--- src/rtl/hazard_ctrl_pipe_pkg.sv ---
// Shared constants for the pipeline control carrier: bundle widths, bit positions
// inside each control bundle, and the forwarding select encodings.
package hazard_ctrl_pipe_pkg;

    localparam int WB_W = 2;
    localparam int M_W  = 2;
    localparam int EX_W = 4;

    // WB bundle {RegWrite, MemToReg}
    localparam int REGWRITE = 1;
    localparam int MEMTOREG = 0;
    // M bundle {MemRead, MemWrite}
    localparam int MEMREAD  = 1;
    localparam int MEMWRITE = 0;
    // EX bundle {RegDest, ALUOp[1:0], ALUSrc}
    localparam int REGDEST  = 3;
    localparam int ALUSRC   = 0;

    localparam logic [1:0] FWD_RF  = 2'b00;
    localparam logic [1:0] FWD_MEM = 2'b10;
    localparam logic [1:0] FWD_WB  = 2'b01;

endpackage

--- src/rtl/hazard_ctrl_pipe_fwd_unit.sv ---
// Forwarding select for a single ALU operand; EX/MEM results take precedence
// over MEM/WB because they are younger.
module hazard_ctrl_pipe_fwd_unit
    import hazard_ctrl_pipe_pkg::*;
#(
    parameter int RA_W = 5
) (
    input  logic [RA_W-1:0] src,
    input  logic            mem_regwrite,
    input  logic [RA_W-1:0] mem_dest,
    input  logic            wb_regwrite,
    input  logic [RA_W-1:0] wb_dest,
    output logic [1:0]      fwd
);

    always_comb begin
        fwd = FWD_RF;
        if (mem_regwrite && (mem_dest != '0) && (mem_dest == src)) begin
            fwd = FWD_MEM;
        end else if (wb_regwrite && (wb_dest != '0) && (wb_dest == src)) begin
            fwd = FWD_WB;
        end
    end

endmodule

--- src/rtl/hazard_ctrl_pipe.sv ---
// ID/EX, EX/MEM and MEM/WB control carrier with stall, flush and forwarding control.
// Define FORWARD_EN to build operand forwarding; otherwise every RAW hazard stalls.
module hazard_ctrl_pipe
    import hazard_ctrl_pipe_pkg::*;
#(
    parameter int RA_W = 5
) (
    input  logic             clk,
    input  logic             rst,
    input  logic [WB_W-1:0]  id_wb,
    input  logic [M_W-1:0]   id_m,
    input  logic [EX_W-1:0]  id_ex,
    input  logic             id_jump,
    input  logic [RA_W-1:0]  id_rs,
    input  logic [RA_W-1:0]  id_rt,
    input  logic [RA_W-1:0]  id_rd,
    input  logic             mem_branch_taken,
    output logic [EX_W-1:0]  ex_ctrl,
    output logic [M_W-1:0]   ex_m,
    output logic [WB_W-1:0]  ex_wb,
    output logic [M_W-1:0]   mem_m,
    output logic [WB_W-1:0]  mem_wb,
    output logic [WB_W-1:0]  wb_wb,
    output logic [RA_W-1:0]  ex_dest,
    output logic [RA_W-1:0]  mem_dest,
    output logic [RA_W-1:0]  wb_dest,
    output logic [1:0]       fwd_a,
    output logic [1:0]       fwd_b,
    output logic             pc_write,
    output logic             ifid_write,
    output logic             ifid_flush
);

    logic [EX_W-1:0] ex_ctrl_q, ex_ctrl_d;
    logic [M_W-1:0]  ex_m_q, ex_m_d;
    logic [WB_W-1:0] ex_wb_q, ex_wb_d;
    logic [RA_W-1:0] ex_dest_q, ex_dest_d;
    logic [M_W-1:0]  mem_m_q, mem_m_d;
    logic [WB_W-1:0] mem_wb_q, mem_wb_d;
    logic [RA_W-1:0] mem_dest_q, mem_dest_d;
    logic [WB_W-1:0] wb_wb_q;
    logic [RA_W-1:0] wb_dest_q;

    logic flush;
    logic stall;
    logic ex_hit;

    assign flush  = mem_branch_taken;
    assign ex_hit = (ex_dest_q != '0) && ((ex_dest_q == id_rs) || (ex_dest_q == id_rt));

`ifdef FORWARD_EN
    logic [RA_W-1:0] ex_rs_q, ex_rt_q;

    // Only a load in EX cannot be covered by forwarding.
    assign stall = ex_m_q[MEMREAD] && ex_hit;

    always_ff @(posedge clk) begin
        if (rst || flush || stall) begin
            ex_rs_q <= '0;
            ex_rt_q <= '0;
        end else begin
            ex_rs_q <= id_rs;
            ex_rt_q <= id_rt;
        end
    end

    hazard_ctrl_pipe_fwd_unit #(.RA_W(RA_W)) u_fwd_a (
        .src          (ex_rs_q),
        .mem_regwrite (mem_wb_q[REGWRITE]),
        .mem_dest     (mem_dest_q),
        .wb_regwrite  (wb_wb_q[REGWRITE]),
        .wb_dest      (wb_dest_q),
        .fwd          (fwd_a)
    );

    hazard_ctrl_pipe_fwd_unit #(.RA_W(RA_W)) u_fwd_b (
        .src          (ex_rt_q),
        .mem_regwrite (mem_wb_q[REGWRITE]),
        .mem_dest     (mem_dest_q),
        .wb_regwrite  (wb_wb_q[REGWRITE]),
        .wb_dest      (wb_dest_q),
        .fwd          (fwd_b)
    );
`else
    logic mem_hit;

    // Regfile writes in the first half-cycle, so MEM/WB producers never stall.
    assign mem_hit = (mem_dest_q != '0) && ((mem_dest_q == id_rs) || (mem_dest_q == id_rt));
    assign stall   = (ex_wb_q[REGWRITE] && ex_hit) || (mem_wb_q[REGWRITE] && mem_hit);
    assign fwd_a   = FWD_RF;
    assign fwd_b   = FWD_RF;
`endif

    assign pc_write   = flush || !stall;
    assign ifid_write = flush || !stall;
    assign ifid_flush = flush || (id_jump && !stall);

    always_comb begin
        ex_ctrl_d  = id_ex;
        ex_m_d     = id_m;
        ex_wb_d    = id_wb;
        ex_dest_d  = id_ex[REGDEST] ? id_rd : id_rt;
        mem_m_d    = ex_m_q;
        mem_wb_d   = ex_wb_q;
        mem_dest_d = ex_dest_q;
        if (flush || stall) begin
            ex_ctrl_d = '0;
            ex_m_d    = '0;
            ex_wb_d   = '0;
            ex_dest_d = '0;
        end
        if (flush) begin
            mem_m_d    = '0;
            mem_wb_d   = '0;
            mem_dest_d = '0;
        end
    end

    always_ff @(posedge clk) begin
        if (rst) begin
            ex_ctrl_q  <= '0;
            ex_m_q     <= '0;
            ex_wb_q    <= '0;
            ex_dest_q  <= '0;
            mem_m_q    <= '0;
            mem_wb_q   <= '0;
            mem_dest_q <= '0;
            wb_wb_q    <= '0;
            wb_dest_q  <= '0;
        end else begin
            ex_ctrl_q  <= ex_ctrl_d;
            ex_m_q     <= ex_m_d;
            ex_wb_q    <= ex_wb_d;
            ex_dest_q  <= ex_dest_d;
            mem_m_q    <= mem_m_d;
            mem_wb_q   <= mem_wb_d;
            mem_dest_q <= mem_dest_d;
            // The branch itself still retires through MEM/WB.
            wb_wb_q    <= mem_wb_q;
            wb_dest_q  <= mem_dest_q;
        end
    end

    assign ex_ctrl  = ex_ctrl_q;
    assign ex_m     = ex_m_q;
    assign ex_wb    = ex_wb_q;
    assign ex_dest  = ex_dest_q;
    assign mem_m    = mem_m_q;
    assign mem_wb   = mem_wb_q;
    assign mem_dest = mem_dest_q;
    assign wb_wb    = wb_wb_q;
    assign wb_dest  = wb_dest_q;

endmodule

--- config.mk ---
export PLATFORM = ihp-sg13g2
export DESIGN_NAME = hazard_ctrl_pipe
export DESIGN_NICKNAME = d
export VERILOG_FILES = /design/src/rtl/hazard_ctrl_pipe_pkg.sv /design/src/rtl/hazard_ctrl_pipe_fwd_unit.sv /design/src/rtl/hazard_ctrl_pipe.sv
export SDC_FILE = /design/constraint.sdc
export NUM_CORES = 1
export LEC_CHECK = 0
export BUFFER_PORTS_ARGS = -buffer_cell sg13g2_buf_2
export CORE_MARGIN = 35
export CORE_UTILIZATION = 40
export CTS_CLUSTER_DIAMETER = 120
export DETAILED_ROUTE_END_ITERATION = 10
export PLACE_DENSITY_LB_ADDON = 0.2
export SLEW_MARGIN = 20
export SYNTH_ARGS = -nofsm -noshare
export SYNTH_HDL_FRONTEND = slang
export SYNTH_SLANG_ARGS = --single-unit
--- constraint.sdc ---
create_clock -name clk -period 1.1 [get_ports clk]
set_input_delay 0.11 -clock clk [delete_from_list [all_inputs] [get_ports clk]]
set_output_delay 0.11 -clock clk [all_outputs]
set_load 0.03 [all_outputs]
--- ihp-sg13g2_excerpts/config.mk ---
# Some lines of ihp-sg13g2/config.mk
# A value set with ?= is a default, which the design's own settings replace.
export DONT_USE_CELLS += \
sg13g2_lgcp_1 \
sg13g2_sighold \
sg13g2_slgcp_1 \
sg13g2_dfrbp_2
export IO_PLACER_V ?= Metal2
export IO_PLACER_H ?= Metal3
export CORE_MARGIN ?= 17.5
export PLACE_DENSITY ?= 0.65
export MIN_ROUTING_LAYER    ?= Metal2
export MAX_ROUTING_LAYER    ?= Metal5
--- ihp-sg13g2_excerpts/tech.lef ---
# Some lines of ihp-sg13g2/lef/sg13g2_tech.lef
LAYER Metal2
  TYPE ROUTING ;
  DIRECTION VERTICAL ;
  PITCH 0.48 ;
  WIDTH 0.20 ;
END Metal2
LAYER Metal3
  TYPE ROUTING ;
  DIRECTION HORIZONTAL ;
  PITCH 0.42 ;
  WIDTH 0.20 ;
END Metal3
LAYER Metal4
  TYPE ROUTING ;
  DIRECTION VERTICAL ;
  PITCH 0.48 ;
  WIDTH 0.20 ;
END Metal4
LAYER Metal5
  TYPE ROUTING ;
  DIRECTION HORIZONTAL ;
  PITCH 0.42 ;
  WIDTH 0.20 ;
END Metal5
# Some lines of ihp-sg13g2/lef/sg13g2_stdcell.lef
SITE CoreSite
  CLASS CORE ;
  SIZE 0.48 BY 3.78 ;
END CoreSite
--- ihp-sg13g2_excerpts/setRC.tcl ---
# Some lines of ihp-sg13g2/setRC.tcl
# Resistance in kohm and capacitance in pF, per um of wire. Final timing uses extracted values instead.
set_layer_rc -layer Metal2 -resistance 2.53519E-03 -capacitance 1.69121E-04
set_layer_rc -layer Metal3 -resistance 1.54329E-03 -capacitance 1.82832E-04
set_layer_rc -layer Metal4 -resistance 6.31424E-04 -capacitance 1.66454E-04
set_layer_rc -layer Metal5 -resistance 6.84051E-04 -capacitance 8.57431E-05
set_wire_rc -signal -resistance 2.07259E-03 -capacitance 1.73072E-04
set_wire_rc -clock -resistance 2.48603E-03 -capacitance 1.44812E-04
--- ihp-sg13g2_excerpts/cells.lib ---
/* An excerpt, not the whole library; the values are those that the flow read. Cells: for some kinds
   of gate, the type with the most total area after synthesis of the first run. Some cells of the
   worst setup path after layout of the first run are included. Delay tables are given for some arcs
   of that path, cut to the rows and columns near its slews and loads. Where several tables fit an
   arc's edges, the slowest sets its delay; tables that set no delay on this path are left out.
   Further tables are examples, with their first few index points only. Everything else is left out.
   */
/* ihp-sg13g2/lib/sg13g2_stdcell_typ_1p20V_25C.lib */
library (sg13g2_stdcell_typ_1p20V_25C) {
  delay_model : table_lookup;
  capacitive_load_unit (1,pf);
  leakage_power_unit : "1pW";
  time_unit : "1ns";
  voltage_unit : "1V";
  nom_temperature : 25;
  nom_voltage : 1.2;
  operating_conditions (sg13g2_stdcell_typ_1p20V_25C) {
    process : 1;
    temperature : 25;
    voltage : 1.2;
  }
  power_lut_template (POWER_7x7ds1) {
    variable_1 : input_transition_time;
    variable_2 : total_output_net_capacitance;
  }
  lu_table_template (TIMING_DELAY_7x7ds1) {
    variable_1 : input_net_transition;
    variable_2 : total_output_net_capacitance;
  }
  power_lut_template (passive_POWER_7x1ds1) {
    variable_1 : input_transition_time;
  }
  cell (sg13g2_a22oi_1) {
    area : 10.8486;
    pin (Y) {
      direction : "output";
      function : "!((A1*A2)+(B1*B2))";
      max_capacitance : 0.3;
      timing () {
        related_pin : "A1";
        timing_sense : negative_unate;
        timing_type : combinational;
        when : "(A2 * B1)";
        cell_fall (TIMING_DELAY_7x7ds1) {
          index_1 ("0.0186, 0.0966");
          index_2 ("0.001, 0.0234");
          values ( \
            "0.0444888, 0.13967", \
            "0.0760862, 0.181709" \
          );
        }
      }
    }
    pin (A1) {
      direction : "input";
      capacitance : 0.00310361;
    }
    pin (A2) {
      direction : "input";
      capacitance : 0.00309569;
    }
    pin (B1) {
      direction : "input";
      capacitance : 0.00303787;
    }
    pin (B2) {
      direction : "input";
      capacitance : 0.00301539;
    }
  }
  cell (sg13g2_and2_1) {
    area : 9.072;
    cell_leakage_power : 137.61;
    pin (X) {
      direction : "output";
      function : "(A*B)";
      max_capacitance : 0.3;
    }
    pin (A) {
      direction : "input";
      capacitance : 0.00254256;
    }
    pin (B) {
      direction : "input";
      capacitance : 0.00253612;
    }
  }
  cell (sg13g2_buf_4) {
    area : 14.5152;
    pin (X) {
      direction : "output";
      function : "A";
      max_capacitance : 1.2;
      timing () {
        related_pin : "A";
        timing_sense : positive_unate;
        timing_type : combinational;
        cell_fall (TIMING_DELAY_7x7ds1) {
          index_1 ("0.0186, 0.0966");
          index_2 ("0.001, 0.0936");
          values ( \
            "0.0624446, 0.126646", \
            "0.0998451, 0.165055" \
          );
        }
      }
    }
    pin (A) {
      direction : "input";
      capacitance : 0.00370215;
    }
  }
  cell (sg13g2_dfrbpq_1) {
    area : 48.9888;
    cell_leakage_power : 510.516;
    pin (Q) {
      direction : "output";
      function : "IQ";
      max_capacitance : 0.3;
    }
    pin (CLK) {
      direction : "input";
      capacitance : 0.00276968;
      internal_power () {
        rise_power (passive_POWER_7x1ds1) {
          index_1 ("0.0186, 0.0966");
          values ( \
            "0.0110468, 0.0106605" \
          );
        }
      }
    }
    pin (D) {
      direction : "input";
      capacitance : 0.00141962;
    }
    pin (RESET_B) {
      direction : "input";
      capacitance : 0.00508666;
    }
    ff (IQ,IQN) {
      clear : "RESET_B'";
      clocked_on : "CLK";
      next_state : "D";
    }
  }
  cell (sg13g2_dfrbpq_2) {
    area : 50.8032;
    pin (Q) {
      direction : "output";
      function : "IQ";
      max_capacitance : 0.6;
      timing () {
        related_pin : "CLK";
        timing_sense : non_unate;
        timing_type : rising_edge;
        cell_fall (TIMING_DELAY_7x7ds1) {
          index_1 ("0.0186, 0.0966");
          index_2 ("0.001, 0.0468");
          values ( \
            "0.166796, 0.229169", \
            "0.204373, 0.266674" \
          );
        }
      }
    }
    pin (CLK) {
      direction : "input";
      capacitance : 0.00277906;
    }
    pin (D) {
      direction : "input";
      capacitance : 0.00142328;
    }
    pin (RESET_B) {
      direction : "input";
      capacitance : 0.00513072;
    }
    ff (IQ,IQN) {
      clear : "RESET_B'";
      clocked_on : "CLK";
      next_state : "D";
    }
  }
  cell (sg13g2_nand2_1) {
    area : 7.2576;
    cell_leakage_power : 81.2456;
    pin (Y) {
      direction : "output";
      function : "!(A*B)";
      max_capacitance : 0.3;
    }
    pin (A) {
      direction : "input";
      capacitance : 0.00288593;
    }
    pin (B) {
      direction : "input";
      capacitance : 0.00297812;
    }
  }
  cell (sg13g2_nor3_1) {
    area : 9.072;
    cell_leakage_power : 95.0841;
    pin (Y) {
      direction : "output";
      function : "!(A+B+C)";
      max_capacitance : 0.3;
    }
    pin (A) {
      direction : "input";
      capacitance : 0.00301098;
    }
    pin (B) {
      direction : "input";
      capacitance : 0.00302226;
    }
    pin (C) {
      direction : "input";
      capacitance : 0.00289876;
    }
  }
  cell (sg13g2_nor3_2) {
    area : 16.3296;
    pin (Y) {
      direction : "output";
      function : "!(A+B+C)";
      max_capacitance : 0.6;
      timing () {
        related_pin : "B";
        timing_sense : negative_unate;
        timing_type : combinational;
        cell_rise (TIMING_DELAY_7x7ds1) {
          index_1 ("0.0966, 0.174");
          index_2 ("0.001, 0.0468, 0.078");
          values ( \
            "0.0892436, 0.298488, 0.43628", \
            "0.103805, 0.324675, 0.46273" \
          );
        }
      }
    }
    pin (A) {
      direction : "input";
      capacitance : 0.00575969;
    }
    pin (B) {
      direction : "input";
      capacitance : 0.0057518;
    }
    pin (C) {
      direction : "input";
      capacitance : 0.00557185;
    }
  }
  cell (sg13g2_xor2_1) {
    area : 14.5152;
    cell_leakage_power : 184.817;
    pin (X) {
      direction : "output";
      function : "(A^B)";
      max_capacitance : 0.3;
      timing () {
        related_pin : "B";
        timing_sense : positive_unate;
        timing_type : combinational;
        when : "!A";
        cell_fall (TIMING_DELAY_7x7ds1) {
          index_1 ("0.0186, 0.0966");
          index_2 ("0.001, 0.0234");
          values ( \
            "0.0809645, 0.141876", \
            "0.112178, 0.174534" \
          );
        }
      }
      internal_power () {
        related_pin : "B";
        rise_power (POWER_7x7ds1) {
          index_1 ("0.0186, 0.0966, 0.174");
          index_2 ("0.001, 0.0234, 0.039");
          values ( \
            "0.00742155, 0.00698425, 0.00675817", \
            "0.00669373, 0.00663575, 0.00648968", \
            "0.00653117, 0.00655329, 0.00644609" \
          );
        }
      }
    }
    pin (A) {
      direction : "input";
      capacitance : 0.00574527;
    }
    pin (B) {
      direction : "input";
      capacitance : 0.00513561;
    }
  }
}
# Word-level counts from Yosys, hierarchy flattened
# Cells that the tools add are included.
# word_totals
input_bits	27
output_inout_bits	36
register_bits	29
word_cells	30
# op_classes
n_eq_ne	4
mux	1
n_reduce_logical	16
# op_table
cell	n
== test 5 bit	4
nonzero test 5 bit	2
logical OR 1 bit	6
logical AND 1 bit	5
2-to-1 mux 5 bit	1
OR reduction 2 bit	2
zero test 1 bit	1

# Depth between registers and ports, before layout
# Gate-level depths: netlist of the first run.
# depth
ltp_word	8
ltp_mapped	6

# Worst setup path before layout of the first run
# No wires, ideal clock.
# synth_timing
path_kind	register to output
start	register ex_dest_q[0] (netlist: ex_dest[0])
end	output port pc_write
slack_ns	-0.133
stages_incl_launch_ff	6
arrival_ns	1.123
path_buffers	1
path_cell_list	dfrbpq_1 > or4_1 > o21ai_1 > nor3_1 > nor2_1 > buf_1
# synth_via
elab_chain_cells	7
# synth_rtl
element	line_no	rtl
from (decl)	hazard_ctrl_pipe.sv:37	logic [RA_W-1:0] ex_dest_q, ex_dest_d;
from (signal assigned)	hazard_ctrl_pipe.sv:134	ex_dest_q <= ex_dest_d;
== test 5 bit	hazard_ctrl_pipe.sv:49	assign ex_hit = (ex_dest_q != '0) && ((ex_dest_q == id_rs) || (ex_dest_q == id_rt));
logical OR 1 bit	hazard_ctrl_pipe.sv:49	
logical AND 1 bit *	hazard_ctrl_pipe.sv:49	
logical AND 1 bit *	hazard_ctrl_pipe.sv:89	assign stall = (ex_wb_q[REGWRITE] && ex_hit) || (mem_wb_q[REGWRITE] && mem_hit);
logical OR 1 bit *	hazard_ctrl_pipe.sv:89	
zero test 1 bit *	n/a	
logical OR 1 bit *	n/a	
to (decl)	hazard_ctrl_pipe.sv:29	output logic pc_write,
# Mark *: on every way between the ends. The rest lies on a longest branch, timed or not.

# Final worst setup path of the first run
# layout_timing
start	register ex_dest_q[1] (netlist: ex_dest[1])
end	output port pc_write
# layout_via
elab_chain_cells	7
# layout_rtl
element	line_no	rtl
== test 5 bit	hazard_ctrl_pipe.sv:49	
logical OR 1 bit	hazard_ctrl_pipe.sv:49	
logical AND 1 bit *	hazard_ctrl_pipe.sv:49	
logical AND 1 bit *	hazard_ctrl_pipe.sv:89	
logical OR 1 bit *	hazard_ctrl_pipe.sv:89	
zero test 1 bit *	hazard_ctrl_pipe.sv:94	assign pc_write = flush || !stall;
logical OR 1 bit *	hazard_ctrl_pipe.sv:94	
# Marks and branches as above.

# Use of the excerpt's cells after synthesis of the first run
# synth_cells_by_type
cell_type	n	total_area_um2
dfrbpq_1	29	1420.7
xor2_1	20	290.3
nor3_1	15	136.1
and2_1	9	81.6
nand2_1	8	58.1
a22oi_1	2	21.7
buf_4	1	14.5
other types (14)	47	460.9
total	131	2483.8

# Slew, load and delay along the final worst setup path of the first run
# Loads are pin plus wire capacitance. Wire resistance can move a delay away from a plain table lookup.
# layout_path_start
path_kind	register to output
launch_clk_at_ns	0.2164
# layout_path_arcs
cell_type	pins	edges	wire_delay_in_ns	input_slew_ns	fanout	load_cap_pF	cell_delay_ns	out_arrival_ns
dfrbpq_2	CLK -> Q	rise -> fall	0.0000	0.0389	5	0.0232	0.2067	0.4232
xor2_1	B -> X	fall -> fall	0.0002	0.0481	1	0.0088	0.1141	0.5374
nor3_2	A -> Y	fall -> rise	0.0001	0.0736	1	0.0062	0.1108	0.6483
a22oi_1	A1 -> Y	rise -> fall	0.0001	0.0837	2	0.0131	0.1268	0.7752
nor3_2	B -> Y	fall -> rise	0.0001	0.1036	2	0.0181	0.1688	0.9440
nor2_2	B -> Y	rise -> fall	0.0003	0.1483	2	0.0094	0.0673	1.0116
buf_4	A -> X	fall -> fall	0.0001	0.0457	1	0.0369	0.1001	1.1118
# layout_capture
arrival_ns	1.1125
required_time_ns	0.9900
slack_ns	-0.1225

==> results of run 1 <==
==> cell type report <==
cell class | instances | area [µm²]
Clock buffer | 9 | 131
Clock inverter | 3 | 16.3
Fill cell | 318 | 2220
Multi-Input combinational cell | 90 | 1090
Sequential cell | 29 | 1440
Tie cell | 33 | 240
Timing Repair Buffer | 87 | 824
==> worst max-delay path, cell delays in order, from the launching register on <==
cell and delay [ns]:
dfrbpq_2 0.21, xor2_1 0.11, nor3_2 0.11, a22oi_1 0.13, nor3_2 0.17, nor2_2 0.07, buf_4 0.10
==> power breakdown <==
| part | internal, mW | total, mW | switching [mW] |
|---|---|---|---|
| clock | 0.307 | 0.566 | 0.259 |
| combinational | 0.0947 | 0.220 | 0.126 |
| sequential | 1.46 | 1.47 | 0.0120 |
| total | 1.86 | 2.26 | 0.397 |
==> worst paths after layout <==
check / to / cells past startpoint / slack, ns
max reg2reg: ex_dest[2]$_SDFF_PP0_ / 7 / -0.05
min: ex_ctrl[2]$_SDFF_PP0_ / 3 / 0.05
min reg2reg: mem_m[1]$_SDFF_PP0_ / 1 / 0.27
max: pc_write / 6 / -0.12
==> synthesized netlist by cell type <==
library cell   n  area (µm²)
tielo          1        7.26
or2_1          1        9.07
nor3_1        15         136
nor2_2         3        32.7
buf_4          1        14.5
dfrbpq_1      29        1420
nor4_1         3        32.7
nand2_1        8        58.1
nor2b_1       12         109
nor4_2         2        43.5
buf_2          1        9.07
tiehi          1        7.26
a22oi_1        2        21.7
nor2_1         6        43.5
a21oi_1        5        45.4
o21ai_1        2        18.1
and2_1         9        81.6
xor2_1        20         290
or4_1          2        29.0
buf_8          1        23.6
buf_1          7        50.8
==> per-layer routing <==
layer | global-route usage, % | part of all wire, %
Metal2 | 11.1 | 60
Metal3 | 5.89 | 39
Metal4 | 0 | 0.77
Metal5 | 0 | 0
==> through the flow <==
| stage | util (%) | total power [mW] | instance area (µm²) |
|---|---|---|---|
| 2_1_floorplan | - | 1.60 | 2710 |
| 6_report | 62.8 | 2.26 | 3740 |
| 4_1_cts | 60.0 | 2.26 | 3570 |
| 3_3_place_gp | 54.1 | 1.67 | 3220 |
| 5_1_grt | 62.8 | 2.34 | 3740 |
| 3_5_place_dp | 54.1 | 1.68 | 3220 |
==> sequential cells by signal (all words and copies together) (netlist names) <==
| register | flops |
|---|---|
| mem_wb | 2 |
| ex_wb | 2 |
| mem_dest | 5 |
| mem_m | 2 |
| ex_m | 2 |
| ex_dest | 5 |
| ex_ctrl | 4 |
| wb_dest | 5 |
| wb_wb | 2 |
==> what timing repair did <==
item                                    4_1_cts  5_1_grt
pin swaps                                    15       17
setup buffers                                16       11
hold buffers                                  0        0
resized for setup                            22       14
endpoints found under the setup margin       11       16
==> logic make-up (layout without fill, tap and decap cells) <==
family / count (synthesis) / after routing / share of synthesized area, %
XOR/XNOR: 20 / 20 / 11.7
flip-flops: 29 / 29 / 57.2
AND/OR/NAND/NOR: 61 / 61 / 23.2
AO/OA/AOI/OAI: 9 / 9 / 3.43
buffers and inverters: 10 / 99 / 3.94
other: 2 / 33 / 0.584
==> results by group, run 1 <==
Outcome
  – Status: finished with violations
  – Failing checks: negative setup slack

Placement
  – Dpl hpwl: 5390 µm
  – Placer Congestion: 0.526
  – DP Cell Count: 219
  – Dpl ws: -0.0577 ns
  – I/O Buffers: 58

Cells and area
  – Area growth syn-to-layout: 50.4%
  – Commonest non-fill, non-tap cell in the layout: buf_2
  – Commonest cells after routing, fill and taps aside: buf_2, tiehi, buf_1, xor2_1, dfrbpq_1
  – Final Non-Filler Cells: 251
  – N_diodes: 0
  – Fraction of layout cells with a size suffix above 1: 42.2%
  – Nets: 277

Routing
  – Drt wl/cell: 26.5 µm
  – Metal2 wire length: 4010 µm
  – Drt pass-1 iters: 4
  – Drt drc: 0
  – Iter 0 DRT Violations: 58
  – Metal3 Wirelength: 2580 µm
  – Vias/cell: 4.65
  – Vias: 1168
  – Metal4 WL post-DR: 51 µm
  – Routed wire length: 6650 µm
  – Routed Antenna Nets: 0

Clock network
  – TritonCTS Sinks: 29
  – CTS tree: built
  – H-tree levels: 3
  – Clock Latency Late Sink: 0.22 ns
  – Num CTS Buffers: 9
  – Clock root buffer: buf_4
  – Clk slew on worst S/H paths: 0.04 ns
  – Longest Clk Path Bufs: 2

Hold path
  – Hold Crit Class: input pin to flip-flop
  – Hold path startpoint: id_ex[2]

STA
  – Hold slack: 0.0539 ns
  – Slew Limit Fails: 0
  – Period utilization: 111%
  – Fmax: 818 MHz
  – RSZ-0062 raised after global routing: true
  – Max-fanout violation count: 0
  – Worst setup margin: -0.123 ns
  – Clock Skew: 0.00432 ns
  – Endpoints failing setup: 16
  – Minimum clock period: 1.22 ns
  – Worst Max-Slew Pin Slew: 0.196 ns
  – Final hold vios: 0
  – Fin Setup TNS: -0.771 ns
  – Worst slew margin: 92.2%

Floorplanning
  – Tapcell Cnt: 0
  – Row count: 20
  – Ports: 63
  – Starting density of the core: 41.7%
  – Die X: 149 µm
  – Die area: 22100 µm²
  – Core box area: 5950 µm²
  – DIE HEIGHT: 149 µm

Critical path
  – Crit path launch type: flip-flop
  – Reg-to-reg critical path startpoint: mem_dest[0]$_SDFF_PP0_
  – Setup CP Type: flip-flop to output port
  – Critical path endpoint category: output port
  – Worst-path maximum fanout: 5
  – Crit path arrival time: 1.11 ns
  – CP startpoint: ex_dest[1]$_SDFF_PP0_
  – Critical Path RT: 0.99 ns

Yosys
  – Syn Area/Cell: 19.0 µm²
  – YS warnings: 1
  – Mapped cell area: 2480 µm²
  – Yosys reg bits: 29
  – Post-synthesis sequential area ratio: 57.2%
  – Syn Inst Count: 131
  – Library cells used by synthesis: 21

Job
  – Max Cap Viol: 0

Global route
  – Grt total ovfl: 0
  – Gr usage total: 4.10%
  – Vias in the first global route: 1242
  – Largest net degree at the start of global routing: 9
  – First-pass GRT wire length: 9360 µm
  – Initial antenna violation count: 0

Power and ir drop
  – VDD IR-drop max: 3.01 mV
  – PwrDens: 605 nW/µm²
  – P_leak: 159 nW
No activity file was read; power rests on OpenSTA's default activity.
==> run 2: changes to the inputs <==
Settings changed: ABC_AREA set to 1.
==> results by group, run 2 <==
Outcome
  – Status: finished with violations
  – Failing checks: negative setup slack

Clock network
  – TritonCTS Sinks: 29
  – Longest Clk Path Bufs: 2
  – Num CTS Buffers: 9
  – CTS tree: built
  – H-tree levels: 3
  – Clock root buffer: buf_4
  – Clk slew on worst S/H paths: 0.04 ns
  – Clock Latency Late Sink: 0.22 ns

STA
  – Slew Limit Fails: 0
  – Worst setup margin: -0.0897 ns
  – Period utilization: 108%
  – Clock Skew: 0.00516 ns
  – Hold slack: 0.0429 ns
  – Final hold vios: 0
  – Endpoints failing setup: 16
  – Worst Max-Slew Pin Slew: 0.121 ns
  – Fmax: 841 MHz
  – Minimum clock period: 1.19 ns
  – Worst slew margin: 95.2%
  – RSZ-0062 raised after global routing: true
  – Max-fanout violation count: 0

Critical path
  – Setup CP Type: flip-flop to output port
  – Reg-to-reg critical path startpoint: mem_dest[3]$_SDFF_PP0_
  – Crit path arrival time: 1.08 ns
  – Critical Path RT: 0.99 ns
  – R2R depth: 9
  – Crit path launch type: flip-flop
  – Critical path endpoint category: output port
  – Worst-path maximum fanout: 4
  – Reg2reg end: ex_ctrl[2]$_SDFF_PP0_
  – R2r setup slk: -0.04 ns
  – CP startpoint: ex_dest[0]$_SDFF_PP0_

Global route
  – First-pass GRT wire length: 8500 µm
  – Largest net degree at the start of global routing: 9
  – Vias in the first global route: 1106
  – Grt total ovfl: 0
  – Initial antenna violation count: 0
  – Gr usage total: 3.82%

Yosys
  – Top-count cell post-synth: dfrbpq_1
  – Share of the synthesized area in the top cell type: 57.6%
  – YS warnings: 1
  – Synth area leader: dfrbpq_1
  – Syn Area/Cell: 19.6 µm²
  – Top_reg_cell synth: dfrbpq_1
  – Mapped cell area: 2470 µm²
  – Yosys reg bits: 29
  – Commonest cells post-synth: dfrbpq_1, nor2b_1, xnor2_1
  – Syn Inst Count: 126
  – Library cells used by synthesis: 21
  – Synth area leaders: dfrbpq_1, xnor2_1, nor2b_1, nor2b_2, xor2_1
  – Post-synthesis sequential area ratio: 57.6%

Hold path
  – Hold path startpoint: id_wb[1]
  – Worst Hold End: ex_wb[1]$_SDFF_PP0_
  – Hold Crit Class: input pin to flip-flop
  – Hold path depth: 2

Power and ir drop
  – P_leak: 167 nW
  – Psw: 0.386 mW
  – Sw frac: 16.8%
  – Tot Pwr: 2.30 mW
  – Comb power frac: 10.0%
  – PwrDens: 650 nW/µm²
  – Clk pwr share: 25.8%
  – VDD IR-drop max: 4.31 mV
  – Internal: 1.91 mW
  – Share of power burned in registers: 64.2%

Floorplanning
  – Ports: 63
  – Starting density of the core: 41.7%
  – Die area: 22100 µm²
  – Die X: 149 µm
  – Row count: 20
  – Core box area: 5910 µm²
  – Tapcell Cnt: 0
  – DIE HEIGHT: 149 µm

Cells and area
  – Final Non-Filler Cells: 243
  – Commonest cells after routing, fill and taps aside: buf_2, tiehi, dfrbpq_1, buf_1, nor2b_1
  – Commonest non-fill, non-tap cell in the layout: buf_2
  – Layout Utilization: 59.8%
  – Area growth syn-to-layout: 43.3%
  – Fraction of layout cells with a size suffix above 1: 42.0%
  – N_diodes: 0
  – Nets: 266

Routing
  – Drt drc: 0
  – Vias/cell: 4.07
  – Routed Antenna Nets: 0
  – Vias: 990
  – Iter 0 DRT Violations: 32
  – Metal2 wire length: 3320 µm
  – Metal4 WL post-DR: 36 µm
  – Routed wire length: 6110 µm
  – Metal3 Wirelength: 2750 µm
  – Drt wl/cell: 25.1 µm
  – Drt pass-1 iters: 3

Placement
  – I/O Buffers: 58
  – Placer Congestion: 0.554
  – Dpl hpwl: 5220 µm
  – DP Cell Count: 213

Job
  – Max Cap Viol: 0
==> run 2: what timing repair did <==
item	in CTS	in global routing
endpoints found under the setup margin	3	16
pin swaps	8	7
setup buffers	10	5
gates resized for setup	9	5
hold buffers	0	0
==> run 2: how the worst max path moves through the flow <==
stage	depth (start not counted)	slack, ns	endpoint
floorplan	7	0.02	pc_write
global placement	8	0.12	ex_wb[1]$_SDFF_PP0_
detailed placement	8	0.08	ex_wb[1]$_SDFF_PP0_
CTS	8	-0.12	ifid_write
global route	8	-0.18	pc_write
finish	8	-0.09	pc_write
==> run 2: metal layers <==
metal	vias to the layer above	global-route usage, %	share of wire [%]
Metal1	605	-	-
Metal3	6	6.57	45
Metal2	379	8.95	54
Metal4	0	0	0.59
Metal5	-	0	0
==> run 2: kinds of logic after synthesis <==
logic type / share of synthesized area (%)
other cells: 0.589
compound gates: 1.47
xor+xnor: 11.8
simple gates: 21.3
mux: 3.75
buf+inv: 3.53
flops: 57.6
==> run 2: power groups by stage <==
stage          clock, mW  combinational [mW]  sequential, mW
2_1_floorplan          0               0.113            1.51
3_3_place_gp           0               0.213            1.49
3_5_place_dp           0               0.217            1.49
4_1_cts            0.608               0.226            1.47
5_1_grt            0.648               0.253            1.48
6_report           0.592               0.231            1.47
==> run 2: area by class of cell <==
| cell class | count | area [µm²] |
|---|---|---|
| fill | 336 | 2380 |
| sequential | 29 | 1440 |
| multi-input combinational | 84 | 958 |
| timing repair buffer | 77 | 704 |
| tie | 33 | 240 |
| clock buffer | 12 | 152 |
| inverter | 5 | 27.2 |
| clock inverter | 3 | 16.3 |
==> run 2: metrics by stage <==
stage                     setup WS (ns)  TNS [ns]  area [µm²]
final                           -0.0897    -0.631        3530
after global routing             -0.182     -2.10        3530
after CTS                        -0.117     -1.20        3480
after detailed placement         0.0822         0        3200
after global placement            0.119         0        3200
after floorplan                  0.0178         0        2710
==> run 2: critical path, cell delays in order, from the launching register on <==
cell	delay [ns]
dfrbpq_2	0.21
xnor2_1	0.10
nand2_1	0.07
nor2_1	0.06
nand2_1	0.07
nand2_2	0.05
nand2_2	0.07
a21o_1	0.14
buf_4	0.10
